## config.mk

```make
export PLATFORM = asap7
export DESIGN_NAME = dyser_config_loader
export DESIGN_NICKNAME = d
export VERILOG_FILES = /design/src/rtl/dyser_config_loader_pkg.sv /design/src/rtl/dyser_cfg_shadow.sv /design/src/rtl/dyser_config_loader.sv
export SDC_FILE = /design/constraint.sdc
export NUM_CORES = 1
export LEC_CHECK = 0
export BUFFER_PORTS_ARGS = -buffer_cell BUFx2_ASAP7_75t_R
export CORE_MARGIN = 1
export CORE_UTILIZATION = 45
export CORNER = TC
export CTS_BUF_LIST = BUFx8_ASAP7_75t_R
export CTS_CLUSTER_DIAMETER = 25
export DETAILED_ROUTE_END_ITERATION = 10
export PLACE_DENSITY = 0.65
export SLEW_MARGIN = 5
export SYNTH_ARGS = -nofsm -noshare
export SYNTH_HDL_FRONTEND = slang
export SYNTH_SLANG_ARGS = --single-unit
```

## constraint.sdc

```tcl
# times in ps, capacitances in fF
create_clock -name clk -period 530 [get_ports clk]
set_input_delay 106 -clock clk [delete_from_list [all_inputs] [get_ports clk]]
set_output_delay 106 -clock clk [all_outputs]
set_load 10 [all_outputs]
```

## src/rtl/dyser_config_loader_pkg.sv

```systemverilog
// Shared definitions for the dyser configuration loader: word geometry
// and FSM state encodings used by the loader and its shadow store.
package dyser_config_loader_pkg;

   localparam int CFG_WORD_W    = 21;
   localparam int CFG_NUM_WORDS = 17;
   localparam int CFG_CNT_W     = 5;

   typedef enum logic [1:0] {
      CFG_IDLE  = 2'd0,
      CFG_LOAD  = 2'd1,
      CFG_APPLY = 2'd2
   } cfg_state_t;

   // True when a counter of cnt_w bits can index every word of a configuration.
   function automatic bit cnt_width_ok(input int cnt_w, input int num_words);
      return (1 << cnt_w) >= num_words;
   endfunction

endpackage

```

## src/rtl/dyser_cfg_shadow.sv

```systemverilog
// Shadow store for an in-flight configuration: one indexed word write per
// cycle, asynchronous active-low reset, whole array presented flat.
module dyser_cfg_shadow
   import dyser_config_loader_pkg::*;
#(
   parameter int WORD_W    = CFG_WORD_W,
   parameter int NUM_WORDS = CFG_NUM_WORDS,
   parameter int CNT_W     = CFG_CNT_W
) (
   input  logic                        clk,
   input  logic                        rst,
   input  logic                        wr_en,
   input  logic [CNT_W-1:0]            wr_idx,
   input  logic [WORD_W-1:0]           wr_data,
   output logic [NUM_WORDS*WORD_W-1:0] shadow_flat
);

   // Write the addressed word; indices at or beyond NUM_WORDS are ignored.
   always_ff @(posedge clk or negedge rst) begin
      if (!rst) begin
         // NOTE: this array is built from flops, not RAM, so it is reset and its contents are defined from the first cycle.
         shadow_flat <= '0;
      end else if (wr_en) begin
         for (int i = 0; i < NUM_WORDS; i++) begin
            if (wr_idx == CNT_W'(i)) begin
               shadow_flat[i*WORD_W +: WORD_W] <= wr_data;
            end
         end
      end
   end

endmodule

```

## src/rtl/dyser_config_loader.sv

```systemverilog
// Fabric-side receiver of the dyser configuration stream. Words are
// collected into a shadow store and, once a full set has arrived, copied
// atomically into the active configuration that steers switch/FU muxes.
// Optional feature: define DYSER_CFG_READBACK_EN to add a combinational
// read port (cfg_rd_idx/cfg_rd_data) onto the applied configuration.
module dyser_config_loader
   import dyser_config_loader_pkg::*;
#(
   parameter int WORD_W    = CFG_WORD_W,
   parameter int NUM_WORDS = CFG_NUM_WORDS,
   parameter int CNT_W     = CFG_CNT_W
) (
   input  logic                        clk,
   input  logic                        rst,
   input  logic [WORD_W-1:0]           config_bits,
   input  logic                        config_en,
   input  logic                        commit,
   output logic [NUM_WORDS*WORD_W-1:0] cfg_active,
   output logic                        cfg_valid,
   output logic                        cfg_busy,
   output logic                        cfg_ready,
   output logic                        cfg_flush,
   output logic                        cfg_err
`ifdef DYSER_CFG_READBACK_EN
   ,
   input  logic [CNT_W-1:0]            cfg_rd_idx,
   output logic [WORD_W-1:0]           cfg_rd_data
`endif
);

   cfg_state_t                  state;
   logic [CNT_W-1:0]            cnt;
   logic [NUM_WORDS*WORD_W-1:0] shadow_flat;
   logic                        last_word;
   logic                        shadow_wr;

   assign last_word = (cnt == CNT_W'(NUM_WORDS - 1));

   // A word lands in the shadow when idle (starting a load) or mid-load
   // without an abort; commit wins over a same-cycle word.
   assign shadow_wr = config_en &&
                      ((state == CFG_IDLE) || ((state == CFG_LOAD) && !commit));

   dyser_cfg_shadow #(
      .WORD_W    (WORD_W),
      .NUM_WORDS (NUM_WORDS),
      .CNT_W     (CNT_W)
   ) u_shadow (
      .clk         (clk),
      .rst         (rst),
      .wr_en       (shadow_wr),
      .wr_idx      (cnt),
      .wr_data     (config_bits),
      .shadow_flat (shadow_flat)
   );

   // Load FSM, word counter, sticky error and the active configuration register.
   always_ff @(posedge clk or negedge rst) begin
      if (!rst) begin
         state      <= CFG_IDLE;
         cnt        <= '0;
         cfg_active <= '0;
         cfg_valid  <= 1'b0;
         cfg_busy   <= 1'b0;
         cfg_ready  <= 1'b1;
         cfg_flush  <= 1'b0;
         cfg_err    <= 1'b0;
      end else begin
         // NOTE: every flop here uses <= so all decisions see pre-edge values, and the outputs are registered alongside the state they describe.
         cfg_flush <= 1'b0;
         case (state)
            CFG_IDLE: begin
               if (config_en) begin
                  cnt      <= CNT_W'(1);
                  state    <= CFG_LOAD;
                  cfg_busy <= 1'b1;
               end
            end
            CFG_LOAD: begin
               if (commit) begin
                  cnt      <= '0;
                  state    <= CFG_IDLE;
                  cfg_busy <= 1'b0;
               end else if (config_en) begin
                  if (last_word) begin
                     cnt       <= '0;
                     state     <= CFG_APPLY;
                     cfg_ready <= 1'b0;
                  end else begin
                     cnt <= cnt + CNT_W'(1);
                  end
               end
            end
            CFG_APPLY: begin
               cfg_active <= shadow_flat;
               cfg_valid  <= 1'b1;
               cfg_flush  <= 1'b1;
               state      <= CFG_IDLE;
               cfg_busy   <= 1'b0;
               cfg_ready  <= 1'b1;
               if (config_en) begin
                  cfg_err <= 1'b1;
               end
            end
            default: begin
               state     <= CFG_IDLE;
               cnt       <= '0;
               cfg_busy  <= 1'b0;
               cfg_ready <= 1'b1;
            end
         endcase
      end
   end

`ifdef DYSER_CFG_READBACK_EN
   // Combinational read of one applied word; out-of-range indices read as zero.
   always_comb begin
      // NOTE: the default assignment first keeps this block free of inferred latches.
      cfg_rd_data = '0;
      for (int i = 0; i < NUM_WORDS; i++) begin
         if (cfg_rd_idx == CNT_W'(i)) begin
            cfg_rd_data = cfg_active[i*WORD_W +: WORD_W];
         end
      end
   end
`endif

endmodule

```

## asap7_excerpts/config.mk

```make
# Excerpt of asap7/config.mk
# A value set with ?= is a default, which the design's own settings replace.
export DONT_USE_CELLS          = *x1p*_ASAP7* *xp*_ASAP7*
export DONT_USE_CELLS          += SDF* ICG*
export MIN_ROUTING_LAYER       ?= M2
export MIN_CLK_ROUTING_LAYER   ?= M4
export MAX_ROUTING_LAYER       ?= M7
```

## asap7_excerpts/tech.lef

```lef
# Excerpt of asap7/lef/asap7_tech_1x_201209.lef
LAYER M2
  TYPE ROUTING ;
  DIRECTION HORIZONTAL ;
  WIDTH 0.018 ;
  PITCH 0.045 0.036 ;
END M2
LAYER M3
  TYPE ROUTING ;
  DIRECTION VERTICAL ;
  PITCH 0.036 ;
  WIDTH 0.018 ;
END M3
LAYER M4
  TYPE ROUTING ;
  DIRECTION HORIZONTAL ;
  PITCH 0.048 ;
  WIDTH 0.024 ;
END M4
LAYER M5
  TYPE ROUTING ;
  DIRECTION VERTICAL ;
  PITCH 0.048 ;
  WIDTH 0.024 ;
END M5
LAYER M6
  TYPE ROUTING ;
  DIRECTION HORIZONTAL ;
  PITCH 0.064 ;
  WIDTH 0.032 ;
END M6
LAYER M7
  TYPE ROUTING ;
  DIRECTION VERTICAL ;
  PITCH 0.064 ;
  WIDTH 0.032 ;
  TYPE ROUTING ;
  DIRECTION VERTICAL ;
END M7
# Excerpt of asap7/lef/asap7sc7p5t_28_R_1x_220121a.lef
SITE asap7sc7p5t
  CLASS CORE ;
  SIZE 0.054 BY 0.270 ;
END asap7sc7p5t
```

## asap7_excerpts/setRC.tcl

```tcl
# Excerpt of asap7/setRC.tcl
# Resistance in kohm and capacitance in fF, per um of wire. Final timing uses extracted values instead.
set_layer_rc -layer M2 -resistance 4.62311E-02 -capacitance 1.84542E-01
set_layer_rc -layer M3 -resistance 3.63251E-02 -capacitance 1.53955E-01
set_layer_rc -layer M4 -resistance 2.03083E-02 -capacitance 1.89434E-01
set_layer_rc -layer M5 -resistance 1.93005E-02 -capacitance 1.71593E-01
set_layer_rc -layer M6 -resistance 1.18619E-02 -capacitance 1.76146E-01
set_layer_rc -layer M7 -resistance 1.25311E-02 -capacitance 1.47030E-01
set_wire_rc -signal -resistance 3.23151E-02 -capacitance 1.73323E-01
set_wire_rc -clock -resistance 5.13971E-02 -capacitance 1.44549E-01
```

## asap7_excerpts/cells.lib

```liberty
/* Excerpt of the cell library that the flow read, with its values unchanged. Cells: for some kinds
   of gate, the type with the most total area after synthesis of run 1. Some cells of the worst
   setup path after layout of run 1 are included. Some of that path's arcs have their delay table,
   with only the index points near the path's slews and loads. Where several tables fit an arc's
   edges, the slowest sets its delay; tables that set no delay on this path are left out. The other
   tables are samples, cut to their first index points. Units and nominal conditions, the same in
   each file, are given once. Other cells, attributes and tables are omitted. */
/* asap7/lib/NLDM/asap7sc7p5t_AO_RVT_TT_nldm_211120.lib.gz */
library (asap7sc7p5t_AO_RVT_TT_nldm_211120) {
  delay_model : table_lookup;
  capacitive_load_unit (1,ff);
  leakage_power_unit : "1pW";
  time_unit : "1ps";
  voltage_unit : "1V";
  nom_temperature : 25;
  nom_voltage : 0.7;
  operating_conditions (PVT_0P7V_25C) {
    process : 1;
    temperature : 25;
    voltage : 0.7;
  }
  lu_table_template (delay_template_7x7_x1) {
    variable_1 : input_net_transition;
    variable_2 : total_output_net_capacitance;
  }
  cell (AO21x1_ASAP7_75t_R) {
    area : 0.08748;
    pin (Y) {
      direction : output;
      function : "(A1 * A2) + (B)";
      timing () {
        related_pin : "B";
        timing_sense : positive_unate;
        timing_type : combinational;
        when : "(!A1 * A2)";
        cell_rise (delay_template_7x7_x1) {
          index_1 ("10, 20, 40");
          index_2 ("0.72, 1.44, 2.88");
          values ( \
            "15.5146, 18.6053, 24.4576", \
            "18.483, 21.5831, 27.4473", \
            "22.6296, 25.7789, 31.7062" \
          );
        }
      }
    }
    pin (A1) {
      direction : input;
      capacitance : 0.556025;
      rise_capacitance : 0.556025;
      fall_capacitance : 0.547479;
    }
    pin (A2) {
      direction : input;
      capacitance : 0.57002;
      rise_capacitance : 0.57002;
      fall_capacitance : 0.56961;
    }
    pin (B) {
      direction : input;
      capacitance : 0.570737;
      rise_capacitance : 0.56451;
      fall_capacitance : 0.570737;
    }
  }
}
/* asap7/lib/NLDM/asap7sc7p5t_INVBUF_RVT_TT_nldm_220122.lib.gz */
library (asap7sc7p5t_INVBUF_RVT_TT_nldm_211120) {
  lu_table_template (delay_template_7x7_x1) {
    variable_1 : input_net_transition;
    variable_2 : total_output_net_capacitance;
  }
  cell (BUFx10_ASAP7_75t_R) {
    area : 0.20412;
    pin (Y) {
      direction : output;
      function : "A";
      timing () {
        related_pin : "A";
        timing_sense : positive_unate;
        timing_type : combinational;
        cell_rise (delay_template_7x7_x1) {
          index_1 ("40, 80, 160");
          index_2 ("46.08, 92.16");
          values ( \
            "49.6565, 68.8049", \
            "58.7507, 77.9199", \
            "71.3263, 90.4453" \
          );
        }
      }
    }
    pin (A) {
      direction : input;
      capacitance : 1.20694;
      rise_capacitance : 1.20694;
      fall_capacitance : 1.20673;
    }
  }
  cell (INVx1_ASAP7_75t_R) {
    area : 0.04374;
    leakage_power () {
      value : 51.1588;
    }
    pin (Y) {
      direction : output;
      function : "!A";
    }
    pin (A) {
      direction : input;
      capacitance : 0.619928;
      rise_capacitance : 0.619928;
      fall_capacitance : 0.619647;
    }
  }
}
/* asap7/lib/NLDM/asap7sc7p5t_OA_RVT_TT_nldm_211120.lib.gz */
library (asap7sc7p5t_OA_RVT_TT_nldm_211120) {
  lu_table_template (delay_template_7x7_x1) {
    variable_1 : input_net_transition;
    variable_2 : total_output_net_capacitance;
  }
  cell (OA21x2_ASAP7_75t_R) {
    area : 0.10206;
    leakage_power () {
      value : 177.822;
    }
    pin (Y) {
      direction : output;
      function : "(A1 * B) + (A2 * B)";
      timing () {
        related_pin : "B";
        timing_sense : positive_unate;
        timing_type : combinational;
        when : "(A1 * !A2)";
        cell_rise (delay_template_7x7_x1) {
          index_1 ("10, 20, 40");
          index_2 ("2.88, 5.76, 11.52");
          values ( \
            "26.6196, 33.0126, 44.8115", \
            "28.9025, 35.2839, 47.0827", \
            "33.0099, 39.4472, 51.2875" \
          );
        }
      }
    }
    pin (A1) {
      direction : input;
      capacitance : 0.554684;
      rise_capacitance : 0.547145;
      fall_capacitance : 0.554684;
    }
    pin (A2) {
      direction : input;
      capacitance : 0.584891;
      rise_capacitance : 0.583924;
      fall_capacitance : 0.584891;
    }
    pin (B) {
      direction : input;
      capacitance : 0.572654;
      rise_capacitance : 0.572654;
      fall_capacitance : 0.565111;
    }
  }
}
/* asap7/lib/NLDM/asap7sc7p5t_SEQ_RVT_TT_nldm_220123.lib */
library (asap7sc7p5t_SEQ_RVT_TT_nldm_220123) {
  lu_table_template (delay_template_7x7) {
    variable_1 : input_net_transition;
    variable_2 : total_output_net_capacitance;
  }
  power_lut_template (passive_power_template_7x1) {
    variable_1 : input_transition_time;
  }
  cell (DFFASRHQNx1_ASAP7_75t_R) {
    area : 0.37908;
    leakage_power () {
      value : 288.555;
    }
    pin (QN) {
      direction : output;
      function : "IQN";
      timing () {
        related_pin : "CLK";
        timing_sense : non_unate;
        timing_type : rising_edge;
        cell_rise (delay_template_7x7) {
          index_1 ("10, 20, 40");
          index_2 ("5.76, 11.52, 23.04");
          values ( \
            "80.8384, 105.117, 151.12", \
            "84.197, 108.496, 154.343", \
            "89.7751, 114.05, 160.054" \
          );
        }
      }
    }
    pin (CLK) {
      direction : input;
      capacitance : 0.462899;
      rise_capacitance : 0.462899;
      fall_capacitance : 0.461096;
      internal_power () {
        when : "(!D * !RESETN * !SETN * !QN)";
        rise_power (passive_power_template_7x1) {
          index_1 ("5, 10");
          values ( \
            "0.267014, 0.264108" \
          );
        }
      }
    }
    pin (D) {
      direction : input;
      capacitance : 0.561679;
      rise_capacitance : 0.561679;
      fall_capacitance : 0.558755;
    }
    pin (RESETN) {
      direction : input;
      capacitance : 0.73979;
      rise_capacitance : 0.73979;
      fall_capacitance : 0.737324;
    }
    pin (SETN) {
      direction : input;
      capacitance : 1.07945;
      rise_capacitance : 1.07724;
      fall_capacitance : 1.07945;
    }
    ff (IQN,IQNN) {
      clear : "!SETN";
      clocked_on : "CLK";
      next_state : "!D";
      preset : "!RESETN";
    }
  }
}
/* asap7/lib/NLDM/asap7sc7p5t_SIMPLE_RVT_TT_nldm_211120.lib.gz */
library (asap7sc7p5t_SIMPLE_RVT_TT_nldm_211120) {
  lu_table_template (delay_template_7x7_x1) {
    variable_1 : input_net_transition;
    variable_2 : total_output_net_capacitance;
  }
  cell (AND3x1_ASAP7_75t_R) {
    area : 0.08748;
    pin (Y) {
      direction : output;
      function : "(A * B * C)";
      timing () {
        related_pin : "A";
        timing_sense : positive_unate;
        timing_type : combinational;
        cell_rise (delay_template_7x7_x1) {
          index_1 ("40, 80, 160, 320");
          index_2 ("0.72, 1.44, 2.88");
          values ( \
            "30.938, 34.7693, 41.3084", \
            "37.527, 41.366, 47.9587", \
            "46.8281, 50.8046, 57.4809", \
            "59.5596, 63.9331, 70.9588" \
          );
        }
      }
    }
    pin (A) {
      direction : input;
      capacitance : 0.589755;
      rise_capacitance : 0.589102;
      fall_capacitance : 0.589755;
    }
    pin (B) {
      direction : input;
      capacitance : 0.553015;
      rise_capacitance : 0.553015;
      fall_capacitance : 0.541101;
    }
    pin (C) {
      direction : input;
      capacitance : 0.55229;
      rise_capacitance : 0.55229;
      fall_capacitance : 0.539277;
    }
  }
  cell (AND4x1_ASAP7_75t_R) {
    area : 0.10206;
    pin (Y) {
      direction : output;
      function : "(A * B * C * D)";
      timing () {
        related_pin : "B";
        timing_sense : positive_unate;
        timing_type : combinational;
        cell_rise (delay_template_7x7_x1) {
          index_1 ("160, 320");
          index_2 ("0.72, 1.44");
          values ( \
            "51.1618, 55.6198", \
            "64.4875, 69.4905" \
          );
        }
      }
    }
    pin (A) {
      direction : input;
      capacitance : 0.59462;
      rise_capacitance : 0.593463;
      fall_capacitance : 0.59462;
    }
    pin (B) {
      direction : input;
      capacitance : 0.552521;
      rise_capacitance : 0.552521;
      fall_capacitance : 0.541169;
    }
    pin (C) {
      direction : input;
      capacitance : 0.549304;
      rise_capacitance : 0.549304;
      fall_capacitance : 0.53609;
    }
    pin (D) {
      direction : input;
      capacitance : 0.567779;
      rise_capacitance : 0.567779;
      fall_capacitance : 0.554802;
    }
  }
  cell (OR3x1_ASAP7_75t_R) {
    area : 0.08748;
    leakage_power () {
      value : 98.7865;
    }
    pin (Y) {
      direction : output;
      function : "(A) + (B) + (C)";
    }
    pin (A) {
      direction : input;
      capacitance : 0.591509;
      rise_capacitance : 0.591509;
      fall_capacitance : 0.589412;
    }
    pin (B) {
      direction : input;
      capacitance : 0.553062;
      rise_capacitance : 0.541743;
      fall_capacitance : 0.553062;
    }
    pin (C) {
      direction : input;
      capacitance : 0.553348;
      rise_capacitance : 0.540973;
      fall_capacitance : 0.553348;
    }
  }
}
```

Yosys cells after proc, flatten, opt, wreduce, memory -nomap -nowiden
Cells that the tools add are included.
W data, S select, Z words.
{"block": "classes", "eq_ne": 25, "bitwise": 2, "addsub": 1, "n_mux": 18, "reduce_logical": 28}
{"cell": "$eq A5 B4 Y1 const B", "n": 8}
{"cell": "$reduce_and A2 Y1", "n": 19}
{"cell": "$eq A5 B3 Y1 const B", "n": 4}
{"cell": "$mux W5", "n": 4}
{"cell": "$pmux W5 S3", "n": 1}
{"cell": "$eq A5 B2 Y1 const B", "n": 2}
{"cell": "$ne A2 B2 Y1 const B", "n": 5}
{"cell": "$mux W2", "n": 4}
{"cell": "$mux W1", "n": 6}
{"cell": "$ne A3 B3 Y1 const B", "n": 2}
{"cell": "$reduce_and A3 Y1", "n": 2}
{"cell": "$add A5 B1 Y5 const B", "n": 1}
{"cell": "$eq A5 B1 Y1 const B", "n": 1}
{"cell": "$eq A5 B5 Y1 const B", "n": 1}
{"cell": "$logic_not A5 Y1", "n": 1}
{"cell": "$pmux W1 S2", "n": 2}
{"cell": "$pmux W2 S2", "n": 1}
{"cell": "$reduce_and A4 Y1", "n": 1}
{"cell": "$eq A2 B1 Y1 const B", "n": 1}
{"cell": "$eq A2 B2 Y1 const B", "n": 1}
{"cell": "$logic_and A1 B1 Y1", "n": 2}
{"cell": "$logic_not A2 Y1", "n": 1}
{"cell": "$not A1 Y1", "n": 2}
{"cell": "$logic_not A1 Y1", "n": 1}
{"cell": "$logic_or A1 B1 Y1", "n": 1}
{"block": "word_totals", "reg_bits": 726}

Longest topological paths before layout
Gate-level depths: netlist of run 1.
{"block": "depth", "word_depth": 5, "ltp_mapped": 7, "ltp_nobuf": 4}

Cells and area by module
A second synthesis of run 1 with hierarchy kept.
{"block": "unflattened", "cells_unflattened": 3189, "hier_area_um2": 464.796}
{"module": "dyser_config_loader", "cells_per_inst": 1613, "n_inst": 1, "area_per_inst_um2": 234.519}
{"module": "dyser_cfg_shadow", "cells_per_inst": 1576, "n_inst": 1, "area_per_inst_um2": 230.277}

Worst setup path before layout of run 1
Ideal clock, no wire load.
{"block": "synth_timing", "path_kind": "input to register", "start": "in config_en", "end": "reg u_shadow.shadow_flat[220]", "path_stages": 6, "t_arrival_ps": 261.2, "setup_slack_ps": 250.0, "required_time_ps": 511.2, "path_cell_list": "AND3x1 OA21x2 BUFx3 BUFx3 AND4x1 AO21x2"}
{"block": "synth_between", "elab_chain_cells": 2}
{"item": "from (decl)", "line_no": "dyser_config_loader.sv:16", "text": "input logic config_en,"}
{"item": "$logic_and A1 B1 Y1", "line_no": "dyser_config_loader.sv:41", "text": "assign shadow_wr = config_en &&"}
{"item": "$reduce_and A2 Y1 (no line)"}
{"item": "to (signal, indexed assignment)", "line_no": "dyser_cfg_shadow.sv:26", "text": "shadow_flat[i*WORD_W +: WORD_W] <= wr_data;"}
{"item": "to (decl)", "line_no": "dyser_cfg_shadow.sv:15", "text": "output logic [NUM_WORDS*WORD_W-1:0] shadow_flat"}
Every way passes these cells.
A chain may end at the register's enable or synchronous reset.

Worst setup path in the final report of run 1
{"block": "layout_timing", "start": "reg state[1]", "end": "reg u_shadow.shadow_flat[216]"}
{"block": "layout_between", "elab_chain_cells": 5, "elab_cells_between_ends": 6, "cone_classes": "1 x eq/ne; 5 x reduce/logical"}
{"item": "from (decl)", "line_no": "dyser_config_loader.sv:31", "text": "cfg_state_t state;"}
{"item": "from (signal assigned)", "line_no": "dyser_config_loader.sv:60", "text": "state <= CFG_IDLE;"}
{"item": "from (signal assigned)", "line_no": "dyser_config_loader.sv:75", "text": "state <= CFG_LOAD;"}
{"item": "from (signal assigned)", "line_no": "dyser_config_loader.sv:82", "text": "state <= CFG_IDLE;"}
{"item": "$eq A2 B1 Y1", "line_no": "dyser_config_loader.sv:42", "text": "((state == CFG_IDLE) || ((state == CFG_LOAD) && !commit));"}
{"item": "$logic_and A1 B1 Y1", "line_no": "dyser_config_loader.sv:42"}
{"item": "$logic_or A1 B1 Y1 *", "line_no": "dyser_config_loader.sv:42"}
{"item": "$logic_and A1 B1 Y1 *", "line_no": "dyser_config_loader.sv:41"}
{"item": "$reduce_and A2 Y1 (no line) *"}
Mark *: on every way between the ends. The rest lies on a longest branch, timed or not.

Cells and area after synthesis of run 1, for the excerpt's cell types
{"cell": "DFFASRHQNx1", "n": 726, "area_um2": 275.212}
{"cell": "OA21x2", "n": 362, "area_um2": 36.946}
{"cell": "INVx1", "n": 708, "area_um2": 30.968}
{"cell": "OR3x1", "n": 340, "area_um2": 29.743}
{"cell": "AO21x1", "n": 337, "area_um2": 29.481}
{"cell": "AND4x1", "n": 168, "area_um2": 17.146}
{"cell": "AND3x1", "n": 170, "area_um2": 14.872}
{"cell": "types not in the excerpt (19)", "n": 412, "area_um2": 34.905}
{"cell": "all cells", "n": 3223, "area_um2": 469.272}

Slew, load and delay along the final worst setup path of run 1
Loads are pin plus wire capacitance. Wire resistance can move a delay away from a plain table lookup.
{"block": "layout_path_start", "path_kind": "register to register", "launch_clock_arrival_ps": 96.0}
{"cell": "DFFASRHQNx1", "arc": "CLK->QN", "edge_in_out": "rise->rise", "input_wire_delay_ps": 0.0, "in_slew_ps": 15.2, "fanout": 12, "output_load_fF": 10.90, "arc_delay_ps": 103.6}
{"cell": "AND3x1", "arc": "A->Y", "edge_in_out": "rise->rise", "input_wire_delay_ps": 0.8, "in_slew_ps": 110.9, "fanout": 2, "output_load_fF": 1.15, "arc_delay_ps": 43.4}
{"cell": "OA21x2", "arc": "B->Y", "edge_in_out": "rise->rise", "input_wire_delay_ps": 0.0, "in_slew_ps": 18.3, "fanout": 10, "output_load_fF": 8.09, "arc_delay_ps": 39.2}
{"cell": "BUFx10", "arc": "A->Y", "edge_in_out": "rise->rise", "input_wire_delay_ps": 0.5, "in_slew_ps": 43.2, "fanout": 109, "output_load_fF": 86.03, "arc_delay_ps": 36.2}
{"cell": "AND4x1", "arc": "B->Y", "edge_in_out": "rise->rise", "input_wire_delay_ps": 106.7, "in_slew_ps": 337.0, "fanout": 1, "output_load_fF": 0.73, "arc_delay_ps": 66.0}
{"cell": "AO21x1", "arc": "B->Y", "edge_in_out": "rise->rise", "input_wire_delay_ps": 0.1, "in_slew_ps": 20.5, "fanout": 1, "output_load_fF": 0.66, "arc_delay_ps": 18.3}
{"block": "layout_capture", "t_arrival_ps": 510.7, "required_time_ps": 607.0, "setup_slack_ps": 96.2}

==> results.sh, run 1 <==
export IMPL_overflow=0
export IMPL_r2r_setup_slack_ps=96
export IMPL_power_density_mw_per_mm2=5200
export IMPL_finalNetCount=4200
export IMPL_ir_drop_uv=2350
export IMPL_first_global_vias=28600
export IMPL_synthCells=3223
export IMPL_cts_made_buffers=87
export IMPL_p_leak_nw=419
export IMPL_multiInputGateArea_um2=140
export IMPL_setup_slack_ps=96.2
export IMPL_maxCapViolations=0
export IMPL_dp_cells=4379
export IMPL_ys_warn_count=1
export IMPL_core_rowCount=119
export IMPL_hold_viol_final=0
export IMPL_netlist_area_um2=469
export IMPL_rr_worst_depth=5
export IMPL_cp_end_kind="flop"
export IMPL_cts_tree="done"
export IMPL_finalCriticalPeriod_ps=434
export IMPL_place_ws_ps=127
export IMPL_num_antenna_cells=0
export IMPL_r2r_end="u_shadow.shadow_flat[216]$_DFFE_PN0P_"
export IMPL_max_freq_ghz=2.31
export IMPL_clk_pin_slew_worst_paths_ps=15
export IMPL_synth_top_cell_by_area="DFFASRHQNx1"
export IMPL_clk_path_buf_depth=3
export IMPL_final_common_cell="INVx1"
export IMPL_avgSynthCellArea_um2=0.146
export IMPL_cts_sinks=726
export IMPL_vias=33800
export IMPL_postCtsSetupBuffers=0
export IMPL_ys_ff_latch=726
export IMPL_r2r_start="state[1]$_DFFE_PN0P_"
export IMPL_fp_dieW_um=34.3
export IMPL_yosysUniqueCellTypes=26
export IMPL_antenna_left=0
export IMPL_gp_routability_congestion=0.548
export IMPL_crit_path_start_kind="flop"
export IMPL_regArea_um2=275
export IMPL_p_total_mw=2.83
export IMPL_fp_dieH_um=34.3
export IMPL_avgViaCountPerCell=7.45
export IMPL_synthTopCellsByArea="DFFASRHQNx1 59%, OA21x2 7.9%, INVx1 6.6%"
export IMPL_drtIter0Drc=949
export IMPL_grt_use_total_pct=11.9
export IMPL_stdcell_count=4533
export IMPL_drc=0
export IMPL_htree_levels=3
export IMPL_core_area_mm2=0.00104
export IMPL_crit_fanout=109
export IMPL_initial_utilization_pct=45.3
export IMPL_violations="slew limit"
export IMPL_holdWs_ps=15.6
export IMPL_grt_pass1_wl_mm=17.6
export IMPL_cp_data_required_time_ps=607
export IMPL_die_area_mm2=0.00118
export IMPL_finalClockSkew_ps=6.96
export IMPL_drt_wl_total_mm=12.0
export IMPL_ys_seq_area_share_pct=58.6
export IMPL_syn_to_final_growth_pct=15.8
export IMPL_synth_top_area_share_pct=58.6
export IMPL_drtPass1Iterations=4
export IMPL_status="finished with violations"
export IMPL_wire_per_inst_um=2.65
export IMPL_finalMaxSlewViolations=38
export IMPL_fillers=5596
export IMPL_clk_latency_ps=97
export IMPL_finalSetupViolCount=0
export IMPL_hold_class="in -> async"
export IMPL_final_cell_mix="737 x INVx1, 726 x DFFASRHQNx1, 726 x TIEHIx1, 385 x BUFx2, 362 x OA21x2"
export IMPL_relSlewSlack_pct=-5.57
export IMPL_ioPinCount=387
export IMPL_arrival_ps=511
export IMPL_worst_setup_path_type="reg -> reg"
export IMPL_io_buffers=386
export IMPL_post_dp_hpwl_mm=7.13
export IMPL_grt_max_degree=212
export IMPL_root_buffer="BUFx8"
export IMPL_hold_buffers=0
export IMPL_drive_above_1_share_pct=22.5
export IMPL_post_cts_resized=0
export IMPL_grt_setup_unrepaired="no"
export IMPL_tns_ps=0
export IMPL_final_period_utilization_pct=81.8
export IMPL_tightest_slew_ps=338
-- critical path: stages (launching register included) --
cell and delay (ps):
DFFASRHQNx1 104, AND3x1 43, OA21x2 39, BUFx10 36, AND4x1 66, AO21x1 18
-- kinds of logic (layout without fill, tap and decap cells) --
group           count (synthesis)  count (layout)  synth area share, %
compound gates                738             738                 15.1
simple gates                  759             759                 14.8
buf+inv                       999            1286                 11.5
flops                         726             726                 58.6
other cells                     1             726              0.00932
-- sequential cells by signal, summed over array words and instances, names as in the netlist, 2 cells and up --
name and flops:
cnt 5, cfg_active 357, state 2, u_shadow.shadow_flat 357
-- where the power goes --
| part | internal [mW] | switching (mW) | total (mW) |
|---|---|---|---|
| sequential | 1.11 | 0.0322 | 1.15 |
| combinational | 0.113 | 0.277 | 0.390 |
| clock | 0.702 | 0.586 | 1.29 |
-- worst max path at each step --
stage / start / end / slack [ps] / cells past startpoint
floorplan: config_en / u_shadow.shadow_flat[220]$_DFFE_PN0P_ / 250 / 6
global placement: config_en / u_shadow.shadow_flat[188]$_DFFE_PN0P_ / 134 / 6
detailed placement: config_en / u_shadow.shadow_flat[11]$_DFFE_PN0P_ / 127 / 5
CTS: state[1]$_DFFE_PN0P_ / u_shadow.shadow_flat[186]$_DFFE_PN0P_ / 152 / 5
global route: state[1]$_DFFE_PN0P_ / cfg_active[186]$_DFFE_PN0P_ / 98 / 4
finish: state[1]$_DFFE_PN0P_ / u_shadow.shadow_flat[216]$_DFFE_PN0P_ / 96 / 5
-- cell type report --
class	count	share of cell area [%]
inverters	708	5.71
multi-input cells	1497	25.8
well taps	298	1.60
flip-flops and latches	726	50.7
clock inverters	41	0.376
tie cells	726	5.85
repair buffers	429	6.55
clock buffers	108	3.48
-- metrics by stage --
stage	area, um2	util, %
6_report	543	52.4
4_1_cts	541	52.2
3_3_place_gp	520	50.2
3_5_place_dp	520	50.2
2_1_floorplan	501	-
5_1_grt	543	52.4
-- layer usage --
layer | vias to the layer above | routed length (um) | track usage, %
M7 | - | 0 | 0
M6 | 0 | 0 | 0
M3 | 2831 | 5600 | 22.6
M2 | 19100 | 4210 | 30.2
M1 | 11500 | - | -
M5 | 0 | 287 | 2.32
M4 | 354 | 1900 | 4.01
-- Yosys cell counts --
cell           n
BUFx3         63
AND5x1         2
NOR2x1        26
NAND3x1        1
AO22x1         1
DFFASRHQNx1  726
OA21x2       362
TIEHIx1        1
OR4x1          7
AOI211x1       2
NAND2x1       33
AO21x1       337
BUFx6f         9
AO32x1         5
AND2x2        10
INVx1        708
NAND2x2        1
OR3x1        340
AND3x1       170
BUFx4f         5
BUFx2        214
AO21x2        28
OA211x2        1
AND5x2         1
AND4x1       168
AOI21x1        2
Note: power is estimated with default switching activity, not from simulation.
==> run 2, diff against run 1 <==
--- a/config.mk
+++ b/config.mk
@@ -5,6 +5,7 @@
 export SDC_FILE = /design/constraint.sdc
 export NUM_CORES = 1
 export LEC_CHECK = 0
+export ABC_AREA = 1
 export BUFFER_PORTS_ARGS = -buffer_cell BUFx2_ASAP7_75t_R
 export CORE_MARGIN = 1
 export CORE_UTILIZATION = 45
@@ -12,7 +13,7 @@
 export CTS_BUF_LIST = BUFx8_ASAP7_75t_R
 export CTS_CLUSTER_DIAMETER = 25
 export DETAILED_ROUTE_END_ITERATION = 10
-export PLACE_DENSITY = 0.65
+export PLACE_DENSITY = 0.67
 export SLEW_MARGIN = 5
 export SYNTH_ARGS = -nofsm -noshare
 export SYNTH_HDL_FRONTEND = slang
==> constraint.sdc (replaced) <==
# times in ps, capacitances in fF
create_clock -name clk -period 350 [get_ports clk]
set_input_delay 70 -clock clk [delete_from_list [all_inputs] [get_ports clk]]
set_output_delay 70 -clock clk [all_outputs]
set_load 10 [all_outputs]
==> results.sh, run 2 <==
export IMPL_status="finished, final reports clean"
export IMPL_drt_wl_total_mm=12.3
export IMPL_m2_length_mm=4.61
export IMPL_wire_per_inst_um=2.48
export IMPL_ys_warn_count=1
export IMPL_netlist_area_um2=522
export IMPL_drive_above_1_share_pct=14.7
export IMPL_worst_setup_path_type="reg -> reg"
export IMPL_holdWs_ps=14.4
export IMPL_cts_sinks=726
export IMPL_dr_wl_m3_mm=6.11
export IMPL_ioPinCount=387
export IMPL_cp_end_kind="flop"
export IMPL_tightest_slew_ps=217
export IMPL_syn_to_final_growth_pct=16.6
export IMPL_p_leak_nw=436
export IMPL_worst_path_buf_inv=2
export IMPL_grt_use_total_pct=11.2
export IMPL_top_regs="cfg_active (357), u_shadow.shadow_flat (357), cnt (5)"
export IMPL_hold_class="in -> reg"
export IMPL_fp_dieH_um=36.1
export IMPL_core_area_mm2=0.00115
export IMPL_die_area_mm2=0.00130
export IMPL_ir_drop_uv=4430
export IMPL_io_buffers=386
export IMPL_yosysMostFrequentCell="DFFASRHQNx1"
export IMPL_synth_async_reset_ratio_pct=100
export IMPL_relSlewSlack_pct=32.2
export IMPL_root_buffer="BUFx8"
export IMPL_cts_made_buffers=87
export IMPL_overflow=0
export IMPL_htree_levels=3
export IMPL_gp_routability_congestion=0.569
export IMPL_tns_ps=0
export IMPL_combPwrFrac_pct=27.8
export IMPL_intPower_mw=3.50
export IMPL_synthCells=3519
export IMPL_critical_path_top_delay_family="flip-flops"
export IMPL_finalMaxSlewViolations=0
export IMPL_finalSetupViolCount=0
export IMPL_synthFlopType="DFFASRHQNx1"
export IMPL_num_antenna_cells=0
export IMPL_p_switching_mw=2.14
export IMPL_max_freq_ghz=2.91
export IMPL_yosys_top_cells_count="726 x DFFASRHQNx1, 696 x INVx1, 434 x NOR2x1"
export IMPL_finalNetCount=4610
export IMPL_maxCapViolations=0
export IMPL_m4_length_mm=1.21
export IMPL_crit_path_start_kind="flop"
export IMPL_power_share_clock_pct=35.2
export IMPL_vias=34000
export IMPL_core_rowCount=125
export IMPL_grt_max_degree=95
export IMPL_cp_slowest_cell="DFFASRHQNx1"
export IMPL_clk_latency_ps=97
export IMPL_grt_setup_unrepaired="no"
export IMPL_avgViaCountPerCell=6.86
export IMPL_crit_fanout=42
export IMPL_initial_utilization_pct=45.5
export IMPL_synth_top_area_share_pct=52.7
export IMPL_cp_data_required_time_ps=427
export IMPL_final_period_utilization_pct=98.3
export IMPL_ys_ff_latch=726
export IMPL_hold_viol_final=0
export IMPL_ys_seq_area_share_pct=52.7
export IMPL_power_density_mw_per_mm2=9260
export IMPL_switching_share_pct=37.9
export IMPL_fp_dieW_um=36.1
export IMPL_avgSynthCellArea_um2=0.148
export IMPL_clk_pin_slew_worst_paths_ps=15
export IMPL_crit_path_cell_trace="OAI21x1, BUFx3, NOR3x1, BUFx24, NAND3x1, NAND2x1"
export IMPL_cts_tree="done"
export IMPL_clk_path_buf_depth=3
export IMPL_synthTopCellsByArea="DFFASRHQNx1 53%, NOR2x1 7.3%, NAND3x1 7.2%"
export IMPL_arrival_ps=421
export IMPL_synth_top_cell_by_area="DFFASRHQNx1"
export IMPL_max_stage_delay_ps=88
export IMPL_grt_pass1_wl_mm=18.2
export IMPL_yosysUniqueCellTypes=25
export IMPL_first_global_vias=29700
export IMPL_finalCriticalPeriod_ps=344
export IMPL_finalClockSkew_ps=6.93
export IMPL_sequentialPowerShare_pct=37.0
export IMPL_final_cell_mix="726 x DFFASRHQNx1, 726 x TIEHIx1, 723 x INVx1, 433 x NOR2x1, 388 x BUFx2"
export IMPL_postCtsSetupBuffers=0
export IMPL_drtPass1Iterations=4
export IMPL_antenna_left=0
export IMPL_drc=0
export IMPL_post_dp_hpwl_mm=8.43
export IMPL_drtIter0Drc=1042
## run 2: cell count changes after synthesis, moves of 86 or more
cell | before | now
OA21x2 | 362 | 21
AND3x1 | 170 | 0
OAI21x1 | 0 | 258
NAND2x1 | 33 | 326
NOR3x1 | 0 | 86
NOR2x1 | 26 | 434
NAND3x1 | 1 | 235
AOI21x1 | 2 | 92
OR3x1 | 340 | 2
AND4x1 | 168 | 0
## run 2: metal layers
metal,global-route usage [%],share of wire [%]
M6,0,0
M5,2.44,3.0
M4,2.28,9.8
M7,0,0
M2,27.9,37
M3,22.6,50
## run 2: worst reg2reg max path, delay by kind of cell (launching register included)
family          cells  stage delay [ps]
buf+inv             2               80
compound gates      1               33
flops               1               88
simple gates        3              125
## run 2: cells by family (layout without fill, tap and decap cells)
group | after synthesis | after routing | synth area share, %
AND/OR/NAND/NOR | 1093 | 1093 | 22.9
buffers and inverters | 966 | 1374 | 10.1
AO/OA/AOI/OAI | 732 | 732 | 14.3
flip-flops | 726 | 726 | 52.7
other | 1 | 726 | 0.00838
XOR/XNOR | 1 | 1 | 0.0307
## run 2: final cells by class
| class | instances | area (um2) |
|---|---|---|
| clock buffer | 110 | 19.2 |
| tie | 726 | 31.8 |
| timing repair buffer | 520 | 46.0 |
| tap | 313 | 9.13 |
| multi-input combinational | 1826 | 194 |
| sequential | 726 | 275 |
| inverter | 698 | 30.7 |
| clock inverter | 46 | 2.39 |
| fill | 5917 | 539 |
## run 2: path summary, 6_finish.rpt
| path | start | slack, ps | depth (start not counted) | endpoint |
|---|---|---|---|---|
| setup / recovery | state[1]$_DFFE_PN0P_ | 6 | 6 | u_shadow.shadow_flat[266]$_DFFE_PN0P_ |
| hold / removal | config_bits[5] | 14 | 3 | u_shadow.shadow_flat[47]$_DFFE_PN0P_ |
| setup reg to reg | state[1]$_DFFE_PN0P_ | 6 | 6 | u_shadow.shadow_flat[266]$_DFFE_PN0P_ |
| hold reg to reg | u_shadow.shadow_flat[337]$_DFFE_PN0P_ | 59 | 1 | u_shadow.shadow_flat[337]$_DFFE_PN0P_ |
| max in group asynchronous | rst | 223 | 3 | cfg_active[350]$_DFFE_PN0P_ |
| min in group asynchronous | rst | 29 | 3 | cfg_active[34]$_DFFE_PN0P_ |
## run 2: stage by stage
step / std cells / util, % / power [mW] / area [um2] / worst slack, ps
after floorplan: 4244 / - / 3.43 / 554 / 61.7
after global placement: 4806 / 51.1 / 3.68 / 587 / 13.4
after detailed placement: 4806 / 51.1 / 3.69 / 587 / 12.0
after CTS: 4965 / 53.0 / 5.66 / 609 / 20.8
after global routing: 4965 / 53.0 / 5.84 / 609 / 11.6
final: 4965 / 53.0 / 5.64 / 609 / 5.81
## run 2: repair_timing
action,CTS,global route
hold endpoints to repair,20,0
resized for setup,0,0
hold buffers,3,0
## run 2: power groups by stage
stage / registers, mW / clock network [mW] / logic (mW)
after floorplan: 2.12 / 0 / 1.31
after global placement: 2.12 / 0 / 1.55
after detailed placement: 2.13 / 0 / 1.56
after CTS: 2.09 / 2.00 / 1.57
after global routing: 2.10 / 2.09 / 1.65
final: 2.09 / 1.99 / 1.57
==> run 3, diff against run 2 <==
--- a/config.mk
+++ b/config.mk
@@ -5,7 +5,6 @@
 export SDC_FILE = /design/constraint.sdc
 export NUM_CORES = 1
 export LEC_CHECK = 0
-export ABC_AREA = 1
 export BUFFER_PORTS_ARGS = -buffer_cell BUFx2_ASAP7_75t_R
 export CORE_MARGIN = 1
 export CORE_UTILIZATION = 45
@@ -13,7 +12,7 @@
 export CTS_BUF_LIST = BUFx8_ASAP7_75t_R
 export CTS_CLUSTER_DIAMETER = 25
 export DETAILED_ROUTE_END_ITERATION = 10
-export PLACE_DENSITY = 0.67
+export PLACE_DENSITY = 0.65
 export SLEW_MARGIN = 5
 export SYNTH_ARGS = -nofsm -noshare
 export SYNTH_HDL_FRONTEND = slang
==> constraint.sdc (replaced) <==
# times in ps, capacitances in fF
create_clock -name clk -period 360 [get_ports clk]
set_input_delay 72 -clock clk [delete_from_list [all_inputs] [get_ports clk]]
set_output_delay 72 -clock clk [all_outputs]
set_load 10 [all_outputs]
==> results.sh, run 3 (same netlist as run 1, synthesis figures left out) <==
export IMPL_num_antenna_cells=0
export IMPL_cts_tree="done"
export IMPL_holdWs_ps=22.7
export IMPL_avgViaCountPerCell=7.42
export IMPL_finalNetCount=4255
export IMPL_r2r_start="state[0]$_DFFE_PN0P_"
export IMPL_p_leak_nw=431
export IMPL_drc=0
export IMPL_m2_length_mm=4.30
export IMPL_grt_setup_unrepaired="no"
export IMPL_overflow=0
export IMPL_post_dp_hpwl_mm=7.34
export IMPL_grt_use_total_pct=12.0
export IMPL_place_ws_ps=31.7
export IMPL_crit_fanout=88
export IMPL_arrival_ps=421
export IMPL_cp_data_required_time_ps=435
export IMPL_clk_latency_ps=97
export IMPL_intPower_mw=2.85
export IMPL_fillers=5502
export IMPL_htree_levels=3
export IMPL_fin_area_um2=550
export IMPL_drtPass1Iterations=4
export IMPL_power_share_clock_pct=45.1
export IMPL_finalSetupViolCount=0
export IMPL_fp_dieH_um=34.3
export IMPL_first_global_vias=28800
export IMPL_initial_utilization_pct=45.3
export IMPL_hold_class="in -> async"
export IMPL_wire_per_inst_um=2.65
export IMPL_io_buffers=386
export IMPL_vias=34100
export IMPL_sequentialPowerShare_pct=40.4
export IMPL_finalCriticalPeriod_ps=345
export IMPL_relSlewSlack_pct=14.6
export IMPL_status="finished, final reports clean"
export IMPL_switching_share_pct=31.6
export IMPL_worst_setup_path_type="reg -> reg"
export IMPL_core_rowCount=119
export IMPL_r2r_setup_slack_ps=15
export IMPL_antenna_left=0
export IMPL_cp_end_kind="flop"
export IMPL_finalMaxSlewViolations=0
export IMPL_placed_area_um2=526
export IMPL_finalClockSkew_ps=7.63
export IMPL_die_area_mm2=0.00118
export IMPL_cts_made_buffers=88
export IMPL_gp_routability_congestion=0.555
export IMPL_final_cell_mix="741 x INVx1, 726 x DFFASRHQNx1, 726 x TIEHIx1, 388 x BUFx2, 362 x OA21x2"
export IMPL_clk_pin_slew_worst_paths_ps=14
export IMPL_stdcell_count=4591
export IMPL_clk_path_buf_depth=3
export IMPL_grt_max_degree=250
export IMPL_crit_path_start_kind="flop"
export IMPL_drtIter0Drc=1158
export IMPL_hold_viol_final=0
export IMPL_max_freq_ghz=2.90
export IMPL_final_common_cell="INVx1"
export IMPL_rr_worst_depth=5
export IMPL_dr_wl_m3_mm=5.60
export IMPL_root_buffer="BUFx8"
export IMPL_final_period_utilization_pct=95.9
export IMPL_post_cts_resized=0
export IMPL_tightest_slew_ps=273
export IMPL_p_switching_mw=1.32
export IMPL_core_area_mm2=0.00104
export IMPL_m4_length_mm=1.89
export IMPL_drive_above_1_share_pct=23.4
export IMPL_top_regs="cfg_active (357), u_shadow.shadow_flat (357), cnt (5)"
export IMPL_drt_wl_total_mm=12.2
export IMPL_setup_slack_ps=14.7
export IMPL_maxCapViolations=0
export IMPL_tns_ps=0
export IMPL_ir_drop_uv=4500
export IMPL_dp_cells=4425
export IMPL_combPwrFrac_pct=14.5
export IMPL_grt_pass1_wl_mm=17.7
export IMPL_regArea_um2=275
export IMPL_syn_to_final_growth_pct=17.1
export IMPL_cts_sinks=726
export IMPL_ioPinCount=387
export IMPL_fp_dieW_um=34.3
export IMPL_r2r_end="cfg_active[69]$_DFFE_PN0P_"
export IMPL_multiInputGateArea_um2=140
export IMPL_power_density_mw_per_mm2=7590
run 3: changes by cell type in the layout (fill, tap and decap cells not counted), moves of 170 or more:
cell     before  now
AND3x1        0  170
NAND3x1     235    1
OA21x2       21  362
NAND2x1     326   33
NOR2x1      433   26
OR3x1         2  340
OAI21x1     258    0
run 3: repair_timing:
action,CTS,global route
setup buffers,0,4
setup endpoints to repair,0,145
hold endpoints to repair,26,0
hold buffers,3,0
run 3: final cells by class:
type | instances | area share, %
multi-input combinational | 1497 | 25.5
sequential | 726 | 50.1
tap | 298 | 1.58
inverter | 708 | 5.64
timing repair buffer | 483 | 7.63
clock buffer | 107 | 3.41
clock inverter | 46 | 0.409
tie | 726 | 5.78
run 3: per-layer routing:
layer	global-route usage [%]	part of all wire, %
M7	0	0
M6	0	0.025
M5	2.86	3.2
M4	4.16	15
M3	22.3	46
M2	30.6	35
run 3: how the worst max path moves through the flow:
stage,startpoint,to,slack (ps),cells past startpoint
after floorplan,cnt[4]$_DFFE_PN0P_,u_shadow.shadow_flat[168]$_DFFE_PN0P_,105,6
after detailed placement,config_en,u_shadow.shadow_flat[127]$_DFFE_PN0P_,32,6
after CTS,state[1]$_DFFE_PN0P_,u_shadow.shadow_flat[134]$_DFFE_PN0P_,36,5
after global routing,state[0]$_DFFE_PN0P_,cfg_active[325]$_DFFE_PN0P_,12,6
after global placement,config_en,u_shadow.shadow_flat[131]$_DFFE_PN0P_,32,6
final,state[0]$_DFFE_PN0P_,cfg_active[69]$_DFFE_PN0P_,15,5
run 3: through the flow:
| stage | utilization [%] | power (mW) |
|---|---|---|
| 2_1_floorplan | - | 2.18 |
| 3_3_place_gp | 50.8 | 2.30 |
| 3_5_place_dp | 50.8 | 2.30 |
| 4_1_cts | 52.8 | 4.16 |
| 5_1_grt | 53.1 | 4.31 |
| 6_report | 53.1 | 4.17 |
run 3: power groups by stage:
stage	sequential, mW	combinational (mW)	clock (mW)
finish	1.69	0.605	1.88
floorplan	1.71	0.465	0
global route	1.69	0.637	1.98
detailed placement	1.72	0.580	0
global placement	1.72	0.578	0
CTS	1.69	0.584	1.89
run 3: worst max-delay path, cell delays in order (launching register included):
cell and delay [ps]:
DFFASRHQNx1 81, INVx4 21, BUFx10 29, BUFx24 46
OR3x1 42, OA21x2 23
